<file path="src/rtl/par2ser_pkg.sv">
// Shared definitions for the parallel-to-serial stream converter:
// FSM state encoding and the legal range of the word width.
package par2ser_pkg;

    localparam logic [1:0] ST_IDLE   = 2'b00;
    localparam logic [1:0] ST_SHIFT  = 2'b01;
    localparam logic [1:0] ST_PARITY = 2'b10;

    typedef enum logic [1:0] {
        IDLE   = ST_IDLE,
        SHIFT  = ST_SHIFT,
        PARITY = ST_PARITY
    } state_t;

    localparam int DATA_W_MIN = 2;
    localparam int DATA_W_MAX = 32;

endpackage

</file>
<file path="src/rtl/par2ser_shreg.sv">
// Word buffer for par2ser_stream: parallel load, zero-filled shift toward
// the output end, serial bit taken from the MSB or LSB depending on LSB_FIRST.
module par2ser_shreg #(
    parameter int DATA_W    = 8,
    parameter bit LSB_FIRST = 1'b0
) (
    input  logic              clock,
    input  logic              rst,
    input  logic              load,
    input  logic              shift,
    input  logic [DATA_W-1:0] din,
    output logic              sout
);

    logic [DATA_W-1:0] buff;

    // Load has priority so a word can reload on the edge its last bit retires.
    always_ff @(posedge clock) begin
        if (!rst)
            buff <= '0;
        else if (load)
            buff <= din;
        else if (shift)
            buff <= LSB_FIRST ? {1'b0, buff[DATA_W-1:1]} : {buff[DATA_W-2:0], 1'b0};
    end

    assign sout = LSB_FIRST ? buff[0] : buff[DATA_W-1];

endmodule

</file>
<file path="src/rtl/par2ser_stream.sv">
// Parallel-to-serial converter with valid/ready load, bit-rate enable,
// selectable bit order and back-to-back streaming.
// Optional feature: define PAR2SER_PARITY_EN to append an even-parity slot
// after each word.
module par2ser_stream
    import par2ser_pkg::*;
#(
    parameter int DATA_W    = 8,
    parameter bit LSB_FIRST = 1'b0
) (
    input  logic              clock,
    input  logic              rst,
    input  logic              en,
    input  logic [DATA_W-1:0] s_data,
    input  logic              s_valid,
    output logic              s_ready,
    output logic              srl,
    output logic              valid,
    output logic              first,
    output logic              last
);

    localparam int             CW       = $clog2(DATA_W);
    localparam logic [CW-1:0]  LAST_CNT = CW'(DATA_W - 1);

    if (DATA_W < DATA_W_MIN || DATA_W > DATA_W_MAX) begin : g_bad_width
        $error("par2ser_stream: DATA_W out of range");
    end

    state_t        state, state_nx;
    logic [CW-1:0] count, count_nx;
    logic          final_slot, rdy, load, shift, sbit;

`ifdef PAR2SER_PARITY_EN
    logic par_q;

    // Parity of the word is captured at load; the buffer is zeroed by then.
    always_ff @(posedge clock) begin
        if (!rst)
            par_q <= 1'b0;
        else if (load)
            par_q <= ^s_data;
    end

    assign final_slot = (state == PARITY);
`else
    assign final_slot = (state == SHIFT) && (count == LAST_CNT);
`endif

    // Ready is combinational from en so streaming has no idle gap.
    assign rdy  = (state == IDLE) || (final_slot && en);
    assign load = s_valid && rdy;

    par2ser_shreg #(
        .DATA_W    (DATA_W),
        .LSB_FIRST (LSB_FIRST)
    ) u_shreg (
        .clock (clock),
        .rst   (rst),
        .load  (load),
        .shift (shift),
        .din   (s_data),
        .sout  (sbit)
    );

    // State and bit counter registers.
    always_ff @(posedge clock) begin
        if (!rst) begin
            state <= IDLE;
            count <= '0;
        end else begin
            state <= state_nx;
            count <= count_nx;
        end
    end

    // Next-state, counter and shift control; en=0 holds everything.
    always_comb begin
        state_nx = state;
        count_nx = count;
        shift    = 1'b0;
        case (state)
            IDLE: begin
                if (load) begin
                    state_nx = SHIFT;
                    count_nx = '0;
                end
            end
            SHIFT: begin
                if (en) begin
                    shift = 1'b1;
                    if (count == LAST_CNT) begin
`ifdef PAR2SER_PARITY_EN
                        state_nx = PARITY;
`else
                        state_nx = load ? SHIFT : IDLE;
                        count_nx = '0;
`endif
                    end else begin
                        count_nx = count + CW'(1);
                    end
                end
            end
`ifdef PAR2SER_PARITY_EN
            PARITY: begin
                if (en) begin
                    state_nx = load ? SHIFT : IDLE;
                    count_nx = '0;
                end
            end
`endif
            default: begin
                state_nx = IDLE;
                count_nx = '0;
            end
        endcase
    end

    // Outputs are forced low while reset is asserted.
    assign valid   = rst && (state != IDLE);
    assign first   = valid && (state == SHIFT) && (count == '0);
    assign last    = valid && final_slot;
    assign s_ready = rst && rdy;
`ifdef PAR2SER_PARITY_EN
    assign srl     = valid && ((state == PARITY) ? par_q : sbit);
`else
    assign srl     = valid && sbit;
`endif

endmodule
</file>
<file path="config.mk">
export PLATFORM = asap7
export DESIGN_NAME = par2ser_stream
export DESIGN_NICKNAME = d
export VERILOG_FILES = /design/src/rtl/par2ser_pkg.sv /design/src/rtl/par2ser_shreg.sv /design/src/rtl/par2ser_stream.sv
export SDC_FILE = /design/constraint.sdc
export NUM_CORES = 1
export LEC_CHECK = 0
export BUFFER_PORTS_ARGS = -buffer_cell BUFx2_ASAP7_75t_R
export CORE_MARGIN = 1
export CORE_UTILIZATION = 50
export CORNER = TC
export DETAILED_ROUTE_END_ITERATION = 8
export PLACE_DENSITY = 0.78
export SETUP_SLACK_MARGIN = 40.0
export SLEW_MARGIN = 25
export SYNTH_ARGS = -nofsm -noshare
export SYNTH_HDL_FRONTEND = slang
export SYNTH_SLANG_ARGS = --single-unit
</file>
<file path="constraint.sdc">
# times in ps, capacitances in fF
create_clock -name clock -period 350 [get_ports clock]
set_input_delay 70 -clock clock [delete_from_list [all_inputs] [get_ports clock]]
set_output_delay 70 -clock clock [all_outputs]
set_load 3 [all_outputs]
</file>
# --- After elaboration in Yosys (flattened, before gate mapping) ---
# Index checks and enable logic that the tools add are counted.
op_classes:
  n_reduce_logical: 16
  n_addsub: 1
  mux: 13
  eq_ne: 5
ops:
  columns: ["cell", "n"]
  rows:
  - ["2-to-1 mux 8 bit", 2]
  - ["logical AND 1 bit", 9]
  - ["2-to-1 mux 3 bit", 3]
  - ["2-to-1 mux 2 bit", 3]
  - ["one-hot mux 3 bit (2 select lines)", 1]
  - ["inequality test 2 bit (second input constant)", 2]
  - ["one-hot mux 2 bit (2 select lines)", 1]
  - ["nonzero test 2 bit", 2]
  - ["adder 3 x 1 -> 3 bit (second input constant)", 1]
  - ["== test 3 bit (second input constant)", 1]
  - ["logical NOT 3 bit", 1]
  - ["2-to-1 mux 1 bit", 3]
  - ["AND reduction 3 bit", 1]
  - ["== test 2 x 1 -> 1 bit (second input constant)", 1]
  - ["logical NOT 2 bit", 1]
  - ["inequality test 2 x 1 -> 1 bit (second input constant)", 1]
  - ["AND reduction 2 bit", 1]
  - ["logical OR 1 bit", 1]
word_totals:
  inputBits: 12
  register_bits: 13
  out_inout_bits: 5

# --- Longest topological paths before layout ---
# Gate-level depths: netlist of the first run.
logic_depth:
  depth_word: 9
  mapped_depth: 5
  ltp_nobuf: 4

# --- Modules after synthesis ---
# Synthesis of the first run repeated with hierarchy kept, for this count alone.
unflattened:
  hier_cells: 84
  hier_area_um2: 10.191
by_module_without_submodules:
  columns: ["mod", "seq_area_each_um2", "area_each_um2", "n_inst", "cells_each"]
  rows:
  - ["par2ser_shreg", 2.333, 6.211, 1, 50]
  - ["par2ser_stream", 1.166, 3.980, 1, 34]

# --- Worst setup path after synthesis of the first run ---
# No wires, ideal clock.
synth_timing:
  path_kind: "reg-to-output"
  from: "register state[0]"
  to: "output port first"
  stages_incl_launch_ff: 5
  slack_ps: 100.3
  arrival_ps: 179.7
  path_buffers: 1
  required_time_ps: 280.0
  path_cell_list: "DFFHQNx1 -> BUFx12f -> INVx1 -> AND2x2 -> AND4x2"
synth_between:
  elab_chain_len: 4
synth_rtl:
  columns: ["element", "line_no", "rtl"]
  rows:
  - ["start, declared", "par2ser_stream.sv:30", "state_t state, state_nx;"]
  - ["start signal, assigned", "par2ser_stream.sv:72", "state <= state_nx;"]
  - ["nonzero test 2 bit", "par2ser_stream.sv:120", "assign valid = rst && (state != IDLE);"]
  - ["logical AND 1 bit", "par2ser_stream.sv:120", null]
  - ["net valid", "par2ser_stream.sv:18", "output logic valid,"]
  - ["logical AND 1 bit (2 in a row)", "par2ser_stream.sv:121", "assign first = valid && (state == SHIFT) && (count == '0);"]
  - ["end, declared", "par2ser_stream.sv:19", "output logic first,"]
# The timed path passes the listed nets, and every way through them passes these cells.

# --- Worst setup path after layout of the first run ---
layout_timing:
  from: "register count[0]"
  to: "output port s_ready"
layout_between:
  elab_chain_len: 5
layout_rtl:
  columns: ["element", "line_no", "rtl"]
  rows:
  - ["start, declared", "par2ser_stream.sv:31", "logic [CW-1:0] count, count_nx;"]
  - ["start signal, assigned", "par2ser_stream.sv:73", "count <= count_nx;"]
  - ["== test 3 bit", "par2ser_stream.sv:47", "assign final_slot = (state == SHIFT) && (count == LAST_CNT);"]
  - ["logical AND 1 bit", "par2ser_stream.sv:47", null]
  - ["logical AND 1 bit", "par2ser_stream.sv:51", "assign rdy = (state == IDLE) || (final_slot && en);"]
  - ["logical OR 1 bit", "par2ser_stream.sv:51", null]
  - ["logical AND 1 bit", "par2ser_stream.sv:123", "assign s_ready = rst && rdy;"]
  - ["end, declared", "par2ser_stream.sv:16", "output logic s_ready,"]
# No other way between the ends.

==> results of run 1 <==
-- flip-flops by register name, indices dropped and copies added (netlist names) --
name / cells
u_shreg.buff: 8
count: 3
state: 1
-- critical path: stages (launching register included) --
cell	delay, ps
DFFHQNx2	77
NOR3x2	33
AO21x1	32
AND2x2	22
BUFx2	23
-- per-layer routing --
layer / up-vias / global-route usage / part of all wire / wire length [µm]
M1: 384 / - / - / -
M6: 0 / 0 / 0 / 0
M5: 0 / 0.0271 / 0.042 / 9
M2: 508 / 0.138 / 0.42 / 89
M7: - / 0 / 0 / 0
M3: 44 / 0.0982 / 0.47 / 100
M4: 11 / 0.0163 / 0.057 / 12
-- kinds of logic after synthesis --
logic type	count (synthesis)
buf+inv	18
flops	12
simple gates	43
compound gates	27
-- cells in the final DEF, fill, tap and decap left out --
| cell | count |
|---|---|
| OAI21x1 | 2 |
| AND4x1 | 2 |
| AO32x1 | 1 |
| NOR3x2 | 1 |
| AO21x1 | 3 |
| NAND2x1 | 3 |
| OA211x2 | 3 |
| OR3x2 | 1 |
| OR3x1 | 8 |
| NAND2x2 | 1 |
| BUFx3 | 1 |
| INVx1 | 11 |
| AND3x1 | 7 |
| BUFx2 | 19 |
| DFFHQNx2 | 2 |
| OR2x4 | 1 |
| DFFHQNx1 | 10 |
| OR4x1 | 10 |
| INVx2 | 1 |
| AOI21x1 | 1 |
| AND4x2 | 1 |
| OA21x2 | 17 |
| AND2x2 | 8 |
-- timing repair --
item | CTS | global route
pin swaps | 1 | 0
hold buffers | 0 | 0
gates cloned | 0 | 0
endpoints found under the setup margin | 1 | 1
hold endpoints to repair | 0 | 0
gates resized for setup | 2 | 1
-- cell usage after synthesis (2+ instances only) --
cell type,number,share of area
BUFx2,2,0.012
OR3x1,8,0.060
OA211x2,3,0.030
AND3x1,7,0.052
INVx1,11,0.041
OR4x1,10,0.087
NAND2x1,3,0.022
DFFHQNx1,12,0.30
AND2x2,8,0.060
AO21x1,3,0.022
OAI21x1,2,0.020
OA21x2,17,0.15
AND4x1,2,0.017
-- through the flow --
stage	instances	cell area, µm²
4_1_cts	148	13.6
6_report	148	13.6
5_1_grt	148	13.6
3_5_place_dp	145	13.2
2_1_floorplan	100	11.8
3_3_place_gp	145	13.2
-- path summary, 6_finish.rpt --
kind                    from         endpoint  slack [ps]  cells past startpoint
max reg2reg         state[0]  u_shreg.buff[6]         121                      5
min reg2reg  u_shreg.buff[5]  u_shreg.buff[6]          68                      2
min                s_data[2]  u_shreg.buff[2]          66                      3
max                 count[0]          s_ready          51                      4
-- power breakdown --
group	leakage, nW	total [mW]	switching (mW)	internal [mW]
registers	2.80	0.0458	0.00155	0.0443
clock network	0.205	0.0219	0.0130	0.00887
logic	8.40	0.0255	0.0128	0.0127
-- layout make-up --
class / instances / area, µm²
fill: 131 / 8.44
tap: 34 / 0.991
clock buffer: 3 / 0.219
sequential: 12 / 3.53
inverter: 12 / 0.539
multi-input combinational: 70 / 7.09
timing repair buffer: 17 / 1.25
==> impl_results.md, run 1 <==
- Peak supply drop: 2.47 mV
- Simple-gate share of the synthesized area: 0.352
- Worst-path fanout max: 8
- Post-synthesis async set-or-reset flop share: 0
- Routability cong.: 0.491
- Initial Util: 0.533
- Total Power: 0.0932 mW
- Max Cap Viol: 0
- Max Root-Sink Buffers: 2
- Final setup fails: 0
- Hold WC Path Type: input pin to flop
- Largest net degree at the start of global routing: 17
- Mapped Nets: 112
- Slew margin rel.: 0.788
- Detailed Route Iter0 Violations: 16
- Setup TNS: 0 ps
- Crit path launch type: flop
- Adder-cell share of the synthesized area: 0
- Share of post-route cells with drive strength above 1: 0.491
- Reg clk slew, reported paths: 22 ps
- Floorplan row count: 17
- I/O pin count: 17
- Max Slew Vio Count: 0
- Crit. End Element: primary output
- Vias in the first global route: 873
- Clock Skews: 1.84 ps
- Lkg Pwr: 11.4 nW
- WP data required: 280 ps
- Final Hold Fails: 0
- Sequential share of the synthesized area: 0.298
- TritonCTS clock tree: done
- Post-Syn Area: 11.8 µm²
- First-pass GRT wire length: 357 µm
- Clock sinks: 12
- CTS Buf Count: 3
- Remaining DRCs: 0
- Largest family of logic cells by synthesized area: simple AND/OR/NAND/NOR gates
- Vias per Instance: 6.40
- RSZ-0062 raised after global routing: false
- Compound-Gate Fraction of Synth Area: 0.239
- Yosys warns: 1
- Detail Route Antenna Nets: 0
- Syn Inst Count: 100
- Width of the chip: 6.85 µm
- CTS H-tree depth: 1
- Layout Utilization: 0.617
- Total core area: 22.1 µm²
- Top_reg_cell synth: DFFHQNx1
- Period utilization: 0.854
- Nets: 128
- Layout area overhead: 15.9%
- Fin crit period: 299 ps
- Arrival time at the worst endpoint: 229 ps
- XOR/XNOR Fraction of Synth Area: 0
- Setup ws final: 51.2 ps
- Total gr overflow: 0
- Post-synthesis average cell area: 0.118 µm²
- HPWL after DPL: 151 µm
- Skew-Pair Late Insertion Delay: 40 ps
- Power per Cell Area: 6840 mW/mm²
- Critical path type: flop to primary output
- Synth cell types: 25
- Hold_ws: 66.4 ps
- Achievable Freq: 3350 MHz
- Status: complete, no violations
- Avg WL per Cell: 1.43 µm
- I/O Buffers: 16
- DRT Wirelength: 212 µm
- 1st-pass router iterations: 2
- Root Buffer: BUFx2
- Inserted Diodes: 0
- # Post-CTS Setup Buffers: 0
- Pre-CTS setup slack: 84.2 ps
- GRT Resource Usage Total: 0.0569
- Least-Margin Pin Slew: 67.8 ps
- Die area: 46.9 µm²
- FF+latch count, synth: 12
- DR vias: 947
- Die Y: 6.85 µm
Power figures use the tool's default switching activity.
==> inputs of run 2 (changes only) <==
CORE_UTILIZATION = 59   (was 50)
PLACE_DENSITY = 0.89   (was 0.78)
==> run 2 against run 1 <==
Compared with the run above: die area is 11% lower; worst setup slack improved by 0.52 ps; non-clock buffer count stayed put; maximum frequency rose by 0.18%; clock skew is essentially flat; register-to-register slack better by 2 ps; via count is 3.0% lower; first-iteration DRC count is 50% lower; clock power barely moved; combinational power hardly changed; highest routed layer unchanged.
==> impl_results.md, run 2 (synthesis results as in run 1) <==
- Status: complete, no violations
- Detailed Route Iter0 Violations: 8
- Hold WC Path Type: input pin to flop
- Share of post-route cells with drive strength above 1: 0.491
- Pre-CTS setup slack: 84.0 ps
- Final Hold Fails: 0
- Register area: 3.53 µm²
- Routability cong.: 0.482
- Dpl cells: 143
- I/O Buffers: 16
- Max Cap Viol: 0
- Vias per Instance: 6.29
- 1st-pass router iterations: 4
- CP cell instances: NOR3x2, AO21x1, AND2x2, BUFx2
- Inserted Diodes: 0
- Width of the chip: 6.46 µm
- Reg clk slew, reported paths: 22 ps
- Max Root-Sink Buffers: 2
- Area taken by multi-input logic gates: 7.09 µm²
- Total gr overflow: 0
- Max reg flops: 8
- # Post-CTS Setup Buffers: 0
- Initial Util: 0.614
- Layout Utilization: 0.709
- Lkg Pwr: 11.4 nW
- Vias in the first global route: 870
- DR vias: 919
- Max Slew Vio Count: 0
- Total Power: 0.0931 mW
- Hold_ws: 66.4 ps
- Final std cells w/o fill: 146
- Total core area: 19.1 µm²
- DRT Wirelength: 214 µm
- Most frequent cells in the layout: 19 x BUFx2, 17 x OA21x2, 11 x INVx1, 10 x OR4x1, 10 x DFFHQNx1
- Worst path max stage delay: 77 ps
- Die area: 41.8 µm²
- Fin crit period: 298 ps
- Critical path type: flop to primary output
- Root Buffer: BUFx2
- Setup ws final: 51.7 ps
- Hold buffers post-CTS: 0
- Least-Margin Pin Slew: 62.6 ps
- Peak supply drop: 2.75 mV
- Cell Area, Placed: 13.2 µm²
- Arrival time at the worst endpoint: 228 ps
- Achievable Freq: 3350 MHz
- CTS Buf Count: 3
- Worst-path fanout max: 8
- Floorplan row count: 16
- Remaining DRCs: 0
- Clock sinks: 12
- Commonest non-fill, non-tap cell in the layout: BUFx2
- Top flop regs: u_shreg.buff x8, count x3, state x1
- Period utilization: 0.852
- Crit path launch type: flop
- Crit. End Element: primary output
- WP data required: 280 ps
- Largest net degree at the start of global routing: 17
- Finished Cell Area: 13.6 µm²
- HPWL after DPL: 159 µm
- Final setup fails: 0
- CTS H-tree depth: 1
- RSZ-0062 raised after global routing: false
- Die Y: 6.46 µm
- Avg WL per Cell: 1.47 µm
- Setup TNS: 0 ps
- CP max stage cell: DFFHQNx2
- Largest Register: u_shreg.buff
- Clock Skews: 1.87 ps
- First-pass GRT wire length: 362 µm
- Power per Cell Area: 6870 mW/mm²
- I/O pin count: 17
- GRT Resource Usage Total: 0.0666
- Layout area overhead: 15.4%
- Detail Route Antenna Nets: 0
- TritonCTS clock tree: done
- Nets: 128
- Slew margin rel.: 0.804
- Skew-Pair Late Insertion Delay: 40 ps
- Filler cell count: 118
==> run 2: cell counts in the layout (fill, tap and decap cells not counted) <==
No cell type changed its count.
==> run 2: per-layer routing <==
| layer | vias to the layer above | routed length (µm) | track usage |
|---|---|---|---|
| M3 | 43 | 108 | 0.132 |
| M5 | 0 | 9 | 0.0256 |
| M4 | 11 | 18 | 0.0250 |
| M7 | - | 0 | 0 |
| M2 | 481 | 78 | 0.142 |
| M6 | 0 | 0 | 0 |
| M1 | 384 | - | - |
==> run 2: layout make-up <==
type                       instances  share of cell area
sequential                        12               0.260
timing repair buffer              17              0.0925
inverter                          12              0.0398
tap                               32              0.0688
multi-input combinational         70               0.523
clock buffer                       3              0.0161
==> run 2: repair_timing <==
| item | 4_1_cts | 5_1_grt |
|---|---|---|
| setup endpoints to repair | 1 | 1 |
| resized for setup | 2 | 1 |
| pin swaps | 1 | 0 |
| endpoints found under the hold margin | 0 | 0 |
==> run 2: final timing paths <==
kind	from	endpoint	slack [ps]	depth (start not counted)
setup / recovery	count[0]	s_ready	52	4
hold / removal	s_data[5]	u_shreg.buff[5]	66	3
setup reg to reg	state[0]	u_shreg.buff[6]	123	5
hold reg to reg	u_shreg.buff[5]	u_shreg.buff[6]	68	2
==> run 2: critical path, delay by kind of cell, from the launching register on <==
kind,cells,cell delay (ps)
AND/OR/NAND/NOR,2,55
flip-flops,1,77
AO/OA/AOI/OAI,1,32
buffers and inverters,1,23
==> run 2: report_power, final <==
group	leakage [nW]	internal (mW)	total [mW]	switching (mW)
registers	2.80	0.0443	0.0459	0.00158
logic	8.40	0.0127	0.0256	0.0129
clock network	0.205	0.00887	0.0216	0.0128
==> inputs of run 3 (changes only) <==
ABC_AREA = 1   (was default)
CORE_UTILIZATION = 57   (was 59)
PLACE_DENSITY = 0.87   (was 0.89)
SETUP_SLACK_MARGIN = 2.0   (was 40.0)
==> run 3 against run 2 <==
Compared with the run above: routed wire length down 23%; synthesized cell count decreased by 17%; global-route usage fell by 0.91 points; count of clock-buffer cells in the layout rose by 1; sequential power up 3%; first-iteration DRC count rose to 3.0 times the previous value; largest cell class unchanged; sequential share of layout area is 2.2 points higher; clock skew up 0.98 ps; critical path type unchanged; clock power rose by 31%; cell area down 8.5%; utilization up 1.9 points; combinational power decreased by 4%.
==> impl_results.md, run 3 <==
- Status: complete, no violations
- Share of post-route cells with drive strength above 1: 0.327
- Floorplan row count: 15
- FF+latch count, synth: 12
- Achievable Freq: 3350 MHz
- Most common library cells after synthesis: 18 x AOI21x1, 12 x DFFHQNx1, 12 x INVx1
- WP data required: 280 ps
- Detail Route Antenna Nets: 0
- Crit. End Element: primary output
- Reg clk slew, reported paths: 25 ps
- First-pass GRT wire length: 299 µm
- Mapped Nets: 95
- Skew-Pair Late Insertion Delay: 42 ps
- Final Hold Fails: 0
- Area contributors post-synth: DFFHQNx1 33%, AOI21x1 20%, OAI21x1 7.8%
- Crit path launch type: flop
- Area taken by multi-input logic gates: 5.73 µm²
- CTS Buf Count: 3
- Fin crit period: 299 ps
- Largest area contributor in the netlist: DFFHQNx1
- Vias per Instance: 5.68
- Commonest non-fill, non-tap cell in the layout: BUFx2
- DR vias: 744
- Width of the chip: 6.29 µm
- Avg WL per Cell: 1.25 µm
- Post-synthesis async set-or-reset flop share: 0
- Total core area: 17.1 µm²
- RSZ-0062 raised after global routing: false
- Most frequent cell after synthesis: AOI21x1
- Lkg Pwr: 9.34 nW
- Max Root-Sink Buffers: 2
- Routability cong.: 0.471
- Peak supply drop: 1.93 mV
- Least-Margin Pin Slew: 87.1 ps
- Total Power: 0.100 mW
- I/O Buffers: 16
- Post-synth top area share: 0.333
- Vias in the first global route: 737
- Cell Area, Placed: 12.1 µm²
- R2R depth: 6
- Switching Fraction: 0.316
- Finished Cell Area: 12.4 µm²
- Post-CTS sizing: 0
- Die area: 39.6 µm²
- GRT Resource Usage Total: 0.0575
- Max Cap Viol: 0
- Arrival time at the worst endpoint: 229 ps
- Pre-CTS setup slack: 69.3 ps
- Hold WC Path Type: input pin to flop
- Gate power share: 0.245
- Power per Cell Area: 8060 mW/mm²
- Register area: 3.50 µm²
- # Post-CTS Setup Buffers: 0
- Filler cell count: 103
- Inserted Diodes: 0
- Initial Util: 0.615
- Clock Skews: 2.85 ps
- Max reg flops: 8
- Largest net degree at the start of global routing: 19
- 1st-pass router iterations: 2
- Die Y: 6.29 µm
- Setup TNS: 0 ps
- Nets: 114
- Pint: 0.0684 mW
- Worst-path fanout max: 5
- Top flop regs: u_shreg.buff x8, count x3, state x1
- Sequential share of the synthesized area: 0.333
- Detailed Route Iter0 Violations: 24
- Setup ws final: 51.0 ps
- HPWL after DPL: 130 µm
- Final std cells w/o fill: 131
- Dpl cells: 127
- Clock Power Share: 0.283
- DRT Wirelength: 164 µm
- CTS H-tree depth: 1
- Total gr overflow: 0
- Layout area overhead: 18.2%
- Period utilization: 0.854
- Slew margin rel.: 0.728
- I/O pin count: 17
- Sequential share of power: 0.471
- Critical path type: flop to primary output
- Post-Syn Area: 10.5 µm²
- Sw power: 0.0316 mW
- TritonCTS clock tree: done
- Worst Hold Depth: 3
- Root Buffer: BUFx2
- Largest Register: u_shreg.buff
- Post-synthesis average cell area: 0.126 µm²
- Yosys warns: 1
- Hold buffers post-CTS: 0
- Synth cell types: 19
- Clock sinks: 12
- Top_reg_cell synth: DFFHQNx1
- Final setup fails: 0
- Max Slew Vio Count: 0
- Remaining DRCs: 0
- Syn Inst Count: 83
- Most frequent cells in the layout: 19 x BUFx2, 18 x AOI21x1, 12 x INVx1, 12 x DFFHQNx1, 9 x AO21x1
## run 3: worst max-delay path: stages, from the launching register on
cell and delay (ps):
DFFHQNx1 73, NOR2x2 27, AND2x2 28, AOI21x1 16
NOR2x1 14, BUFx2 29
## run 3: logic make-up after synthesis
logic type | synth area share
buffers and inverters | 0.121
DFF | 0.333
and+or+nand+nor | 0.143
AOI/OAI and AO/OA | 0.403
## run 3: power by group through the flow
stage          Combinational, mW  Sequential [mW]  Clock, mW
6_report                  0.0245           0.0471     0.0283
3_5_place_dp              0.0246           0.0488          0
3_3_place_gp              0.0243           0.0487          0
5_1_grt                   0.0259           0.0474     0.0293
4_1_cts                   0.0246           0.0472     0.0282
2_1_floorplan             0.0219           0.0485          0
## run 3: routing by layer
metal	part of all wire	wire (µm)	track usage	up-vias
M2	0.42	69	0.131	390
M7	0	0	0	-
M6	0	0	0	0
M1	-	-	-	312
M3	0.46	76	0.100	31
M5	0.043	7	0.0285	0
M4	0.061	10	0.0227	11
## run 3: layout make-up
class | instances | share of cell area
clock buffers | 4 | 0.0270
inverters | 14 | 0.0576
multi-input cells | 54 | 0.462
flip-flops and latches | 12 | 0.282
well taps | 30 | 0.0705
repair buffers | 17 | 0.101
## run 3: through the flow
| step | hold slack (ps) | utilization |
|---|---|---|
| detailed placement | 65.1 | 0.708 |
| floorplan | 62.3 | - |
| finish | 48.9 | 0.727 |
| CTS | 49.1 | 0.727 |
| global route | 48.1 | 0.727 |
| global placement | 63.9 | 0.708 |
## run 3: final timing paths
path,startpoint,to,slack (ps)
worst max register to register,state[0],count[2],104
worst min register to register,u_shreg.buff[0],u_shreg.buff[1],62
worst min-delay path,s_data[1],u_shreg.buff[1],49
worst max-delay path,count[0],s_ready,51
